--- src/rtl/ac97_frame_timer.sv ---
// AC97 output-frame timing generator: 256-bit-clock frames with SYNC, serializer load and slot latch enables.
// A phase accumulator marks frames valid so lower sample rates ride on a fixed-rate link.
module ac97_frame_timer #(
  parameter int NUM_SLOTS = 5,
  parameter int SYNC_LEN  = 16,
  parameter int BASE_HZ   = 48000,
  parameter int RATE_W    = 16
) (
  input  logic                 clk,
  input  logic                 rst,
  input  logic                 en,
  input  logic [RATE_W-1:0]    rate_hz,
  input  logic                 sample_rdy,
  input  logic                 clr_underrun,
  output logic                 sync,
  output logic                 ld,
  output logic [NUM_SLOTS-1:0] out_le,
  output logic                 slot_valid,
  output logic                 sample_req,
  output logic                 underrun,
  output logic                 busy
);

  typedef enum logic [1:0] {
    IDLE = 2'd0,
    RUN  = 2'd1,
    STOP = 2'd2
  } state_e;

  localparam logic [RATE_W:0] BASE_W = (RATE_W+1)'(BASE_HZ);
  localparam logic [7:0]      SYNC_W = 8'(SYNC_LEN);
  localparam logic [7:0]      LAST   = 8'hFF;

  state_e                state_q, state_d;
  logic [7:0]            cnt_q, cnt_d;
  logic [RATE_W-1:0]     acc_q, acc_d;
  logic                  sv_q, sv_d;
  logic                  req_q, req_d;
  logic                  ur_q, ur_d;
  logic                  sync_q, sync_d;
  logic                  ld_q, ld_d;
  logic [NUM_SLOTS-1:0]  le_q, le_d;

  logic                  boundary, from_idle, stop_done, due, live;
  logic [RATE_W:0]       rate_clip, sum, diff;

  // NOTE: every signal driven here gets a default first, so no path can infer a latch.
  always_comb begin
    state_d   = state_q;
    cnt_d     = cnt_q;
    boundary  = 1'b0;
    from_idle = 1'b0;
    stop_done = 1'b0;
    case (state_q)
      IDLE: begin
        if (en) begin
          state_d   = RUN;
          cnt_d     = 8'h00;
          boundary  = 1'b1;
          from_idle = 1'b1;
        end
      end
      RUN: begin
        cnt_d    = cnt_q + 8'd1;
        boundary = (cnt_q == LAST);
        if (!en) state_d = STOP;
      end
      STOP: begin
        cnt_d = cnt_q + 8'd1;
        if (en) begin
          state_d = RUN;
        end else if (cnt_q == LAST) begin
          state_d   = IDLE;
          cnt_d     = LAST;
          stop_done = 1'b1;
        end
      end
      default: begin
        state_d = IDLE;
        cnt_d   = LAST;
      end
    endcase
  end

  // Rate accounting happens once per frame; a fresh start discards any residue in acc.
  always_comb begin
    rate_clip = ({1'b0, rate_hz} > BASE_W) ? BASE_W : {1'b0, rate_hz};
    sum       = (from_idle ? '0 : {1'b0, acc_q}) + rate_clip;
    due       = boundary && (sum >= BASE_W);
    diff      = due ? (sum - BASE_W) : sum;
    acc_d     = boundary ? diff[RATE_W-1:0] : acc_q;

    sv_d = sv_q;
    if (boundary)       sv_d = due && sample_rdy;
    else if (stop_done) sv_d = 1'b0;

    req_d = due && sample_rdy;

    ur_d = ur_q;
    if (due && !sample_rdy) ur_d = 1'b1;
    else if (clr_underrun)  ur_d = 1'b0;

    live   = (state_q != IDLE);
    ld_d   = live && (cnt_q == 8'h00);
    sync_d = live && (cnt_q < SYNC_W);
    for (int i = 0; i < NUM_SLOTS; i++) begin
      le_d[i] = live && (cnt_q == 8'(17 + 20 * i));
    end
  end

  // NOTE: state uses non-blocking assignments, and the reset is sampled on the clock edge.
  always_ff @(posedge clk) begin
    if (!rst) begin
      state_q <= IDLE;
      cnt_q   <= LAST;
      acc_q   <= '0;
      sv_q    <= 1'b0;
      req_q   <= 1'b0;
      ur_q    <= 1'b0;
      sync_q  <= 1'b0;
      ld_q    <= 1'b0;
      le_q    <= '0;
    end else begin
      state_q <= state_d;
      cnt_q   <= cnt_d;
      acc_q   <= acc_d;
      sv_q    <= sv_d;
      req_q   <= req_d;
      ur_q    <= ur_d;
      sync_q  <= sync_d;
      ld_q    <= ld_d;
      le_q    <= le_d;
    end
  end

  assign sync       = sync_q;
  assign ld         = ld_q;
  assign out_le     = le_q;
  assign slot_valid = sv_q;
  assign sample_req = req_q;
  assign underrun   = ur_q;
  assign busy       = (state_q != IDLE);

endmodule

--- config.mk ---
export PLATFORM = ihp-sg13g2
export DESIGN_NAME = ac97_frame_timer
export DESIGN_NICKNAME = d
export VERILOG_FILES = /design/src/rtl/ac97_frame_timer.sv
export SDC_FILE = /design/constraint.sdc
export NUM_CORES = 1
export LEC_CHECK = 0
export CAP_MARGIN = 20
export CORE_MARGIN = 17
export CORE_UTILIZATION = 45
export DETAILED_ROUTE_END_ITERATION = 10
export DONT_BUFFER_PORTS = 1
export RECOVER_POWER = 25
export SYNTH_ARGS = -nofsm -noshare
export SYNTH_HDL_FRONTEND = slang
export SYNTH_SLANG_ARGS = --single-unit
--- constraint.sdc ---
create_clock -name clk -period 2.95 [get_ports clk]
set_input_delay 0.59 -clock clk [delete_from_list [all_inputs] [get_ports clk]]
set_output_delay 0.59 -clock clk [all_outputs]
set_load 0.01 [all_outputs]
**Yosys cells after proc, flatten, opt, wreduce, memory -nomap -nowiden**

Cells that the tools add are included.

- Input port bits: 21
- Word-level logic and storage cells: 65
- Output and inout bits: 11
- Bits in registers: 36

- Muxes and demuxes: 22
- Reduce and logical (&&, ||, !) cells: 17
- Magnitude comparators: 3
- $add $sub $neg: 3
- Eq/ne operators: 11

Operators by type and width:

| operator | number |
|---|---|
| 16-bit 2-to-1 mux | 3 |
| 8-bit 2-to-1 mux | 3 |
| 8-bit case mux with 3 select lines | 1 |
| 16-bit by 16-bit adder with 17-bit output | 1 |
| 17-bit by 16-bit greater-or-equal comparator with 1-bit output, second input constant | 1 |
| 8-bit by 6-bit == test with 1-bit output, second input constant | 2 |
| 8-bit by 7-bit == test with 1-bit output, second input constant | 2 |
| 16-bit > comparator, second input constant | 1 |
| 16-bit subtractor, second input constant | 1 |
| 1-bit logical AND | 10 |
| 1-bit 2-to-1 mux | 9 |
| 8-bit by 1-bit adder with 8-bit output, second input constant | 1 |
| 8-bit by 5-bit == test with 1-bit output, second input constant | 1 |
| 8-bit == test, second input constant | 1 |
| 8-bit logical NOT | 1 |
| 8-bit by 5-bit less-than comparator with 1-bit output, second input constant | 1 |
| 2-bit 2-to-1 mux | 4 |
| 2-bit case mux with 3 select lines | 1 |
| 2-bit nonzero test | 3 |
| 2-bit inequality test, second input constant | 2 |
| 3-bit inequality test, second input constant | 1 |
| 3-bit AND reduction | 1 |
| 2-bit by 1-bit == test with 1-bit output, second input constant | 1 |
| 2-bit == test, second input constant | 1 |
| 3 further kinds | 3 |

**Logic depth before layout (Yosys ltp)**

Gate-level depths: netlist of run 1.

- Depth in word-level cells: 8
- Gate-level depth with buffers: 17
- Gate-level depth less buffers: 13

**Worst setup path before layout of run 1**

Ideal clock, no wire load.

- Kind: input to register
- Start: in rate_hz[5]
- End: reg acc_q[11]
- Stages on the path: 16
- Slack: 0.192 ns
- Path buffers: 4
- Data arrival time: 2.625 ns
- Library setup time: 0.133 ns
- Required time: 2.817 ns
- Cell sequence: buf_8 > nor4_2 > a21oi_2 > a221oi_1 > buf_4 > nand3_1 > or4_1 > buf_4 > a22oi_1 > xor2_1 > a22oi_1 > nand2b_2 > nor3_2 > buf_8 > or3_1 > nand4_1

- Cells in the longest elaborated chain, start to end: 6
- Elaborated cells on any way between the ends: 7
- Classes of those cells: add/sub: 2; order compare: 2; mux: 2; reduce/logical: 1

Ends and longest elaborated chain:

| what | line | text |
|---|---|---|
| from (decl) | 12 | `input logic [RATE_W-1:0] rate_hz,` |
| 16-bit > comparator | 87 | `rate_clip = ({1'b0, rate_hz} > BASE_W) ? BASE_W : {1'b0, rate_hz};` |
| 16-bit 2-to-1 mux * | 87 |  |
| 16-bit by 16-bit adder with 17-bit output * | 88 | `sum = (from_idle ? '0 : {1'b0, acc_q}) + rate_clip;` |
| 17-bit by 16-bit greater-or-equal comparator with 1-bit output | 89 | `due = boundary && (sum >= BASE_W);` |
| 1-bit logical AND | 89 |  |
| 16-bit 2-to-1 mux * | 90 | `diff = due ? (sum - BASE_W) : sum;` |
| to (signal assigned) | 116 | `acc_q <= '0;` |
| to (signal assigned) | 126 | `acc_q <= acc_d;` |
| to (decl) | 36 | `logic [RATE_W-1:0] acc_q, acc_d;` |

Mark *: on every way between the ends. The rest lies on a longest branch, timed or not.
A chain may end at the register's enable or synchronous reset.

**Worst setup path after layout of run 1**

- Start: in rate_hz[5]
- End: reg acc_q[9]

The elaborated chain is that of the path after synthesis.

==> results of run 1 <==
flip-flops by register name, summed over array words and instances, names as in the netlist:
register and count:
out_le 5, underrun 1, slot_valid 1, state_q 2
sample_req 1, ld 1, sync 1, acc_q 16
cnt_q 8
how the worst max path moves through the flow:
stage	from	endpoint	cells after the start
3_5_place_dp	rate_hz[5]	acc_q[9]	14
2_1_floorplan	rate_hz[5]	acc_q[11]	16
4_1_cts	state_q[0]	acc_q[9]	15
5_1_grt	state_q[0]	acc_q[11]	16
6_report	rate_hz[5]	acc_q[9]	14
3_3_place_gp	en	acc_q[9]	14
per-layer routing:
metal,routed length [um],track usage,vias to the layer above,part of all wire
Metal4,922,0.000701,4,0.055
Metal5,25,0,-,0.0015
Metal2,8270,0.223,2046,0.50
Metal1,-,-,2150,-
Metal3,7490,0.137,191,0.45
critical path: cells and delay by family:
family / cells / cell delay [ps]
AND/OR/NAND/NOR: 7 / 1100
buffers and inverters: 2 / 320
AO/OA/AOI/OAI: 4 / 620
XOR/XNOR: 1 / 210
cell usage after synthesis, drive strengths merged:
cell type | n | area [um2]
buf | 56 | 700
mux2 | 4 | 72.6
dfrbpq | 36 | 1760
nand4 | 9 | 98.0
nand3b | 3 | 38.1
o21ai | 61 | 553
nand3 | 28 | 254
xor2 | 13 | 189
and2 | 20 | 181
a21oi | 50 | 475
or2 | 4 | 38.1
and3 | 2 | 25.4
nor2 | 47 | 345
a21o | 14 | 178
nor3 | 29 | 278
nand2 | 61 | 443
a22oi | 27 | 293
nor2b | 15 | 140
a221oi | 17 | 247
nor4 | 14 | 185
nand2b | 14 | 132
or4 | 6 | 92.5
inv | 27 | 149
tiehi | 1 | 7.26
or3 | 6 | 76.2
and4 | 8 | 118
xnor2 | 17 | 247
placed cells by master, fill, tap and decap left out, types with 4 or more instances in the layout:
master    synthesis  layout
nor2_1           46      45
a21oi_1          46      46
buf_4            12       9
a21oi_2           4       4
nor3_1           27      27
buf_1            30      44
dfrbpq_1         36      36
o21ai_1          61      61
nor2b_1          14      14
nor4_1           11      11
inv_1            26      30
nand2b_1         13      13
xnor2_1          17      17
tiehi             1      36
mux2_1            4       4
and4_1            7       7
or3_1             6       6
nand2_1          61      61
a22oi_1          27      27
and2_1           20      20
nand4_1           9       9
nand3_1          28      28
a21o_1           14      14
a221oi_1         17      17
xor2_1           13      13
power groups by stage:
stage | clock network [W] | logic (W) | registers [W]
2_1_floorplan | 0 | 0.000595 | 0.000758
3_3_place_gp | 0 | 0.000644 | 0.000811
3_5_place_dp | 0 | 0.000656 | 0.000814
4_1_cts | 0.000243 | 0.000659 | 0.000806
5_1_grt | 0.000267 | 0.000749 | 0.000814
6_report | 0.000233 | 0.000678 | 0.000807
final cells by class:
cell class	count	share of cell area
Clock buffer	9	0.0177
Clock inverter	4	0.00295
Inverter	27	0.0202
Multi-Input combinational cell	469	0.638
Sequential cell	36	0.239
Tie cell	36	0.0354
Timing Repair Buffer	47	0.0470
stage by stage:
step	hold WS (ps)	utilization	power (W)	instances	instance area, um2
CTS	335	0.464	0.00171	626	7360
detailed placement	322	0.454	0.00147	613	7200
finish	333	0.465	0.00172	628	7380
floorplan	293	-	0.00135	624	7570
global route	360	0.465	0.00183	628	7380
global placement	304	0.454	0.00146	613	7200
kinds of logic (layout without fill, tap and decap cells):
family          after synthesis  after routing  synth area share
buf+inv                      83             87             0.116
compound gates              169            169             0.239
flops                        36             36             0.241
other cells                   1             36          0.000992
xor+xnor                     30             30            0.0595
simple gates                266            266             0.334
mux                           4              4           0.00992
repair_timing:
item                       in CTS  in global routing
setup endpoints to repair       0                 10
setup buffers                   0                  2
gates resized for setup         0                  2
==> run metrics, run 1 <==
outcome=finished, final reports clean; CP max stage delay=approximately 300 ps; cell chain of the critical path=nor4_2 -> a21oi_2 -> a221oi_1 -> buf_1 -> nand3_1 -> or4_1 -> a22oi_1 -> xor2_1 -> a22oi_1 -> nand2b_2 -> nor3_2 -> buf_2 -> or4_2 -> nand4_1; relative slew slack=0.876; Avg WL per Cell=between 20 and 30 um; Worst-Margin Slew=roughly 310 ps; vias per cell=between 6 and 7; Die Area=around 26000 um2; Avg Inst Size Synth=between 10 and 15 um2; # diodes=0; register bit total from synthesis=36; FMAX=0.364 GHz; post-synthesis sequential area ratio=0.241; Worst Setup End Kind=register; min cycle time layout=between 2000 and 3000 ps; Distinct cells, synth=between 40 and 50; logic gate share of total power=0.394; final number of hold-violating endpoints=0; CTS Hold Bufs=0; layout net count=between 600 and 700; mapped cell area=around 7300 um2; area of the multi-input gates=~4700 um2; Yosys Warn Count=1; Area Overhead vs Synth=0.769%; total negative slack=0 ps; CTS tree=done; DR vias=4391; initial core utilization=0.461; Place WS=between 15 and 20 ps; CP max FO=8; CTS buffer count=9; worst reg-to-reg path cell count=16; initial antenna violation count=0; H-tree depth=3; final WL=~17000 um; Global Route Usage Sum=0.0879; Setup Crit Path Kind=in2reg; Remaining DRCs=0; final worst slack=~210 ps; HP Class=reg2reg; total grt overflow=0; largest net degree at the start of global routing=20; vias in the first global route=just over 4k; global-route wire length before repair=roughly 27000 um; clk root buf=buf_4; remaining antenna violation count=0; WHS Path Cells=2; Synth Instances=589; sequential power share=0.470; die height=162 um; Clock Path Buffers=2; Max-Cap Viols=0; clock transition at the registers of the reported paths=around 40 ps; CP dominant cell by count=a22oi_1; worst hold endpoint=acc_q[6]; Site Rows=33; fillcell total=about 1k; RSZ-0062 raised after global routing=no; Static Leak=about 550 nW; beginning of the worst hold path=acc_q[6]; DRT iter0 DRCs=339; first drt pass iteration count=5; core area=~16000 um2; Reg-to-Reg End=acc_q[9]; pins over their slew limit=0; worst reg-to-reg setup slack=approximately 220 ps; Clock Skews=about 5.7 ps; fin crit share=0.930; Worst R2R Start=state_q[0]; NetSw=between 0.0005 and 0.0006 W; pwr dens=233 nW/um2; die width=162 um; Clock power frac=0.136; FF/Latch Area=1760 um2; GPL Wtd Cong=about 0.50; Worst Path Required=3050 ps; port bufs=0; switch share=0.347; worst skew pair latency=between 200 and 250 ps; Int Pwr=between 0.001 and 0.0015 W; pins over their fanout limit=0; crit path launch type=input port; Worst VDD drop=between 2 and 3 mV; share of layout cells above drive strength 1=0.0494; hpwl dp=13300 um; Tapcell Cnt=0; Setup Viol. Count Final=0; IO Pins=32; CTS sink cnt=36; CP arrival=2840 ps; slowest CP cell=or4_1
Note: power is estimated with default switching activity, not from simulation.
==> inputs of run 2 (changes only) <==
--- a/config.mk
+++ b/config.mk
@@ -7,9 +7,10 @@
 export LEC_CHECK = 0
 export CAP_MARGIN = 20
 export CORE_MARGIN = 17
-export CORE_UTILIZATION = 45
+export CORE_UTILIZATION = 55
 export DETAILED_ROUTE_END_ITERATION = 10
 export DONT_BUFFER_PORTS = 1
+export PLACE_DENSITY = 0.71
 export RECOVER_POWER = 25
 export SYNTH_ARGS = -nofsm -noshare
 export SYNTH_HDL_FRONTEND = slang
==> run 2 against run 1 <==
Compared with the run above:
- core utilization rose by 10 points
- cell count rose by 0.32%
- clock skew rose by 1.4 ps
- non-clock buffer count rose by 2
- wire length fell by 4.6%
- maximum frequency fell by 0.48%
- via count fell by 0.59%
- flip-flop and latch count did not move
- clock-buffer cell count did not move
- register-to-register slack improved by 40 ps
- final area rose by 0.30%
- highest routed layer unchanged
==> run metrics, run 2 (synthesis results as in run 1) <==
outcome=finished, final reports clean; pwr dens=between 200 and 250 nW/um2; # diodes=0; most frequent cells in the layout=61 x nand2_1, 61 x o21ai_1, 46 x nor2_1, 46 x a21oi_1, 43 x buf_1; largest net degree at the start of global routing=20; Setup Crit Path Kind=in2reg; global-route wire length before repair=25800 um; CTS sink cnt=36; CTS tree=done; Clock Skews=a little over 7 ps; NetSw=about 0.00058 W; CP delay by family, top=compound AO/OA/AOI/OAI gates; GPL Wtd Cong=about 0.57; die height=between 100 and 150 um; vias per cell=just under 7; Worst-Margin Slew=317 ps; switch share=0.342; Max-Cap Viols=0; Clock power frac=0.134; Metal3 wire length=just under 7000 um; Worst Path Required=around 3100 ps; HP Class=reg2reg; hpwl dp=12700 um; FMAX=0.363 GHz; layout net count=649; Static Leak=369 nW; clock transition at the registers of the reported paths=roughly 40 ps; Site Rows=30; sequential power share=0.472; Finished Cell Area=7400 um2; Metal2 WL=approximately 7800 um; Die Area=roughly 22000 um2; core area=~13000 um2; Area Overhead vs Synth=1.07%; final WL=between 15000 and 20000 um; Worst VDD drop=roughly 4.3 mV; Largest register FFs=16; initial antenna violation count=0; slowest CP cell=a221oi_1; CP max stage delay=roughly 280 ps; CP max FO=8; Design Power=~0.0017 W; CP dominant cell by count=o21ai_1; DR vias=~4.4k; die width=around 150 um; CP arrival=between 2000 and 3000 ps; worst reg-to-reg setup slack=~260 ps; Global Route Usage Sum=0.0997; clk root buf=buf_4; Worst Setup End Kind=register; pins over their slew limit=0; Area after DPL=a little over 7000 um2; logic gate share of total power=0.394; vias in the first global route=4083; IO Pins=32; Largest Register=acc_q; Tapcell Cnt=0; port bufs=0; Remaining DRCs=0; initial core utilization=0.563; fin crit share=0.935; pins over their fanout limit=0; CTS buffer count=9; Setup Viol. Count Final=0; Clock Path Buffers=2; RSZ-0062 raised after global routing=no; share of layout cells above drive strength 1=0.0524; H-tree depth=3; worst path bufs/invs=2; remaining antenna violation count=0; total grt overflow=0; cell chain of the critical path=nor4_2 -> a21oi_2 -> a221oi_1 -> buf_1 -> nand2_1 -> nor4_2 -> o21ai_1 -> o21ai_1 -> o21ai_1 -> nor2_1 -> o21ai_1 -> buf_2 -> or4_2 -> nand4_1; worst skew pair latency=around 220 ps; final worst slack=between 150 and 200 ps; relative slew slack=0.873; final number of hold-violating endpoints=0; DRT iter0 DRCs=about 510; Avg WL per Cell=approximately 25 um; DR WL Metal4=between 1000 and 1500 um; total negative slack=0 ps; Int Pwr=roughly 0.0011 W; crit path launch type=input port; min cycle time layout=between 2000 and 3000 ps; Place WS=roughly 9.2 ps; first drt pass iteration count=5
run 2: cell types whose count changed in the layout (fill, tap and decap cells not counted), sizes merged:
cell  change
buf       +2
run 2: layout make-up:
type	instances	area, um2
fillers	790	5610
multi-input cells	469	4700
flip-flops and latches	36	1760
repair buffers	49	372
tie cells	36	261
inverters	27	149
clock buffers	9	131
clock inverters	4	21.8
run 2: metrics by stage:
| step | utilization | hold WS (ps) | cells |
|---|---|---|---|
| after global placement | 0.554 | 314 | 613 |
| after CTS | 0.566 | 340 | 626 |
| final | 0.569 | 337 | 630 |
| after detailed placement | 0.554 | 322 | 613 |
| after floorplan | - | 293 | 624 |
| after global routing | 0.569 | 356 | 630 |
run 2: power groups by stage:
stage               sequential, W  combinational, W  clock [W]
global placement         0.000811          0.000637          0
detailed placement       0.000813          0.000649          0
finish                   0.000805          0.000671   0.000228
global route             0.000814          0.000745   0.000256
CTS                      0.000805          0.000653   0.000238
floorplan                0.000758          0.000595          0
run 2: timing repair:
action                                  CTS  global route
endpoints found under the setup margin    0             6
gates resized for setup                   0             2
hold buffers                              0             0
setup buffers                             0             4
run 2: final timing paths:
path / endpoint / start / cells after the start
worst max-delay path: acc_q[9] / rate_hz[5] / 14
worst min-delay path: out_le[0] / cnt_q[4] / 1
worst max register to register: acc_q[9] / state_q[0] / 16
worst min register to register: out_le[0] / cnt_q[4] / 1
run 2: per-layer routing:
layer   up-vias  global-route usage  part of all wire
Metal1     2156                   -                 -
Metal2     1958               0.258              0.49
Metal3      234               0.151              0.43
Metal4       17             0.00208             0.075
Metal5        -                   0            0.0054
==> inputs of run 3 (changes only) <==
--- a/config.mk
+++ b/config.mk
@@ -10,7 +10,7 @@
 export CORE_UTILIZATION = 55
 export DETAILED_ROUTE_END_ITERATION = 10
 export DONT_BUFFER_PORTS = 1
-export PLACE_DENSITY = 0.71
+export PLACE_DENSITY = 0.74
 export RECOVER_POWER = 25
 export SYNTH_ARGS = -nofsm -noshare
 export SYNTH_HDL_FRONTEND = slang
==> constraint.sdc (replaced) <==
create_clock -name clk -period 2.3 [get_ports clk]
set_input_delay 0.46 -clock clk [delete_from_list [all_inputs] [get_ports clk]]
set_output_delay 0.46 -clock clk [all_outputs]
set_load 0.01 [all_outputs]
==> run 3 against run 2 <==
Compared with the run above:
- the flow now finishes with violations (setup timing)
- combinational power grew 73%
- register-to-register slack lost 320 ps
- global-route usage grew 0.90 points
- highest routed layer unchanged
- sequential power grew 28%
- first-iteration DRC count grew 2.2%
==> run metrics, run 3 (synthesis results as in run 1) <==
slowest CP cell=or4_1; pins over their fanout limit=0; Clock Path Buffers=2; Site Rows=30; HP Class=in2reg; Tapcell Cnt=0; Die Area=roughly 22000 um2; final instance count without filler cells=roughly 760; CP max FO=4; Remaining DRCs=0; die height=around 150 um; # diodes=0; relative slew slack=0.877; Largest register FFs=16; Clock Skews=~8.1 ps; layout net count=778; CTS tree=done; port bufs=0; cell chain of the critical path=nor4_2 -> buf_1 -> a21oi_2 -> a221oi_1 -> buf_2 -> nand3_1 -> or4_1 -> a221oi_1 -> or4_1 -> o21ai_1 -> buf_1 -> xnor2_1 -> a21oi_2 -> buf_1 -> mux2_1 -> a21oi_1; pins over their slew limit=0; CP max stage delay=250 ps; Setup Viol. Count Final=12; FMAX=approximately 0.40 GHz; CP dominant cell by count=buf_1; pwr dens=about 290 nW/um2; Worst VDD drop=7.10 mV; Avg WL per Cell=between 20 and 25 um; final number of hold-violating endpoints=0; logic gate share of total power=0.466; switch share=0.347; RSZ-0062 raised after global routing=yes; DR vias=roughly 5k; Int Pwr=around 0.0016 W; fin crit share=1.08; CTS buffer count=9; sequential power share=0.414; CP arrival=2590 ps; global-route wire length before repair=between 20000 and 30000 um; Static Leak=around 310 nW; Area Overhead vs Synth=16.6%; die width=149 um; worst hold slack=between 200 and 300 ps; Worst Setup End Kind=register; NetSw=0.000864 W; Worst Path Required=2400 ps; Clock power frac=0.120; final worst slack=-193 ps; worst skew pair latency=between 200 and 250 ps; GPL Wtd Cong=roughly 0.5; remaining antenna violation count=0; crit path launch type=input port; total negative slack=-1970 ps; CTS Hold Bufs=0; Max-Cap Viols=0; largest net degree at the start of global routing=20; vias in the first global route=approximately 4.5k; worst path bufs/invs=4; Placed Cells=717; IO Pins=32; failing checks=setup timing; vias per cell=between 6 and 7; hpwl dp=roughly 14000 um; initial core utilization=0.563; core area=approximately 13000 um2; initial antenna violation count=0; DRT iter0 DRCs=about 520; Worst-Margin Slew=between 300 and 400 ps; share of layout cells above drive strength 1=0.0870; Area after DPL=8010 um2; Global Route Usage Sum=0.109; clock transition at the registers of the reported paths=~40 ps; total grt overflow=0; most frequent cells in the layout=152 x buf_1, 61 x o21ai_1, 60 x nand2_1, 46 x nor2_1, 40 x a21oi_1; first drt pass iteration count=5; Largest Register=acc_q; CTS sink cnt=36; CP delay by family, top=compound AO/OA/AOI/OAI gates; outcome=finished with violations; commonest non-fill, non-tap cell in the layout=buf_1; Finished Cell Area=around 8500 um2; min cycle time layout=around 2500 ps; H-tree depth=3; Setup Crit Path Kind=in2reg; clk root buf=buf_4; final WL=~18000 um
run 3: area by class of cell:
cell class | count | area [um2]
inverter | 27 | 149
clock buffer | 9 | 131
fill | 718 | 4480
timing repair buffer | 178 | 1420
multi-input combinational | 469 | 4790
tie | 36 | 261
clock inverter | 4 | 21.8
sequential | 36 | 1760
run 3: final timing paths:
path                    from         end  slack [ps]  depth (start not counted)
setup reg to reg  state_q[1]   acc_q[11]         -60                         15
setup / recovery  rate_hz[0]   acc_q[15]        -190                         16
hold / removal            en  state_q[1]         290                          1
hold reg to reg     cnt_q[4]   out_le[2]         340                          2
run 3: power by group through the flow:
stage | Clock [W] | Sequential [W] | Combinational (W)
2_1_floorplan | 0 | 0.000972 | 0.000773
3_3_place_gp | 0 | 0.00103 | 0.000974
3_5_place_dp | 0 | 0.00104 | 0.00100
4_1_cts | 0.000304 | 0.00103 | 0.00108
5_1_grt | 0.000329 | 0.00104 | 0.00128
6_report | 0.000299 | 0.00103 | 0.00116
run 3: through the flow:
step / setup WS [ps] / total power, W / util
6_report: -193 / 0.00249 / 0.656
5_1_grt: -322 / 0.00264 / 0.656
4_1_cts: -50.6 / 0.00241 / 0.647
3_5_place_dp: -331 / 0.00204 / 0.616
3_3_place_gp: -324 / 0.00201 / 0.616
2_1_floorplan: -271 / 0.00175 / -
run 3: worst reg2reg max path, stage by stage, from the launching register on:
cell and delay [ps]:
dfrbpq_1 190, nor2_2 130, buf_2 140, a221oi_1 120, buf_1 130, a221oi_1 170, o21ai_1 130, o21ai_1 170
buf_2 140, mux2_1 180, a22oi_1 170, nand2b_2 90, nor3_2 160, buf_8 130, or3_1 70, nand4_1 100
run 3: metal layers:
layer   share of wire  wire (um)  up-vias  GRT usage
Metal1              -          -     2411          -
Metal5         0.0017         31        -          0
Metal4          0.074       1320        8    0.00477
Metal3           0.43       7540      251      0.160
Metal2           0.50       8840     2208      0.285
run 3: timing repair:
action | 4_1_cts | 5_1_grt
setup buffers | 27 | 6
gates resized for setup | 9 | 14
pin swaps | 32 | 24
cloned | 0 | 0
endpoints found under the setup margin | 12 | 13
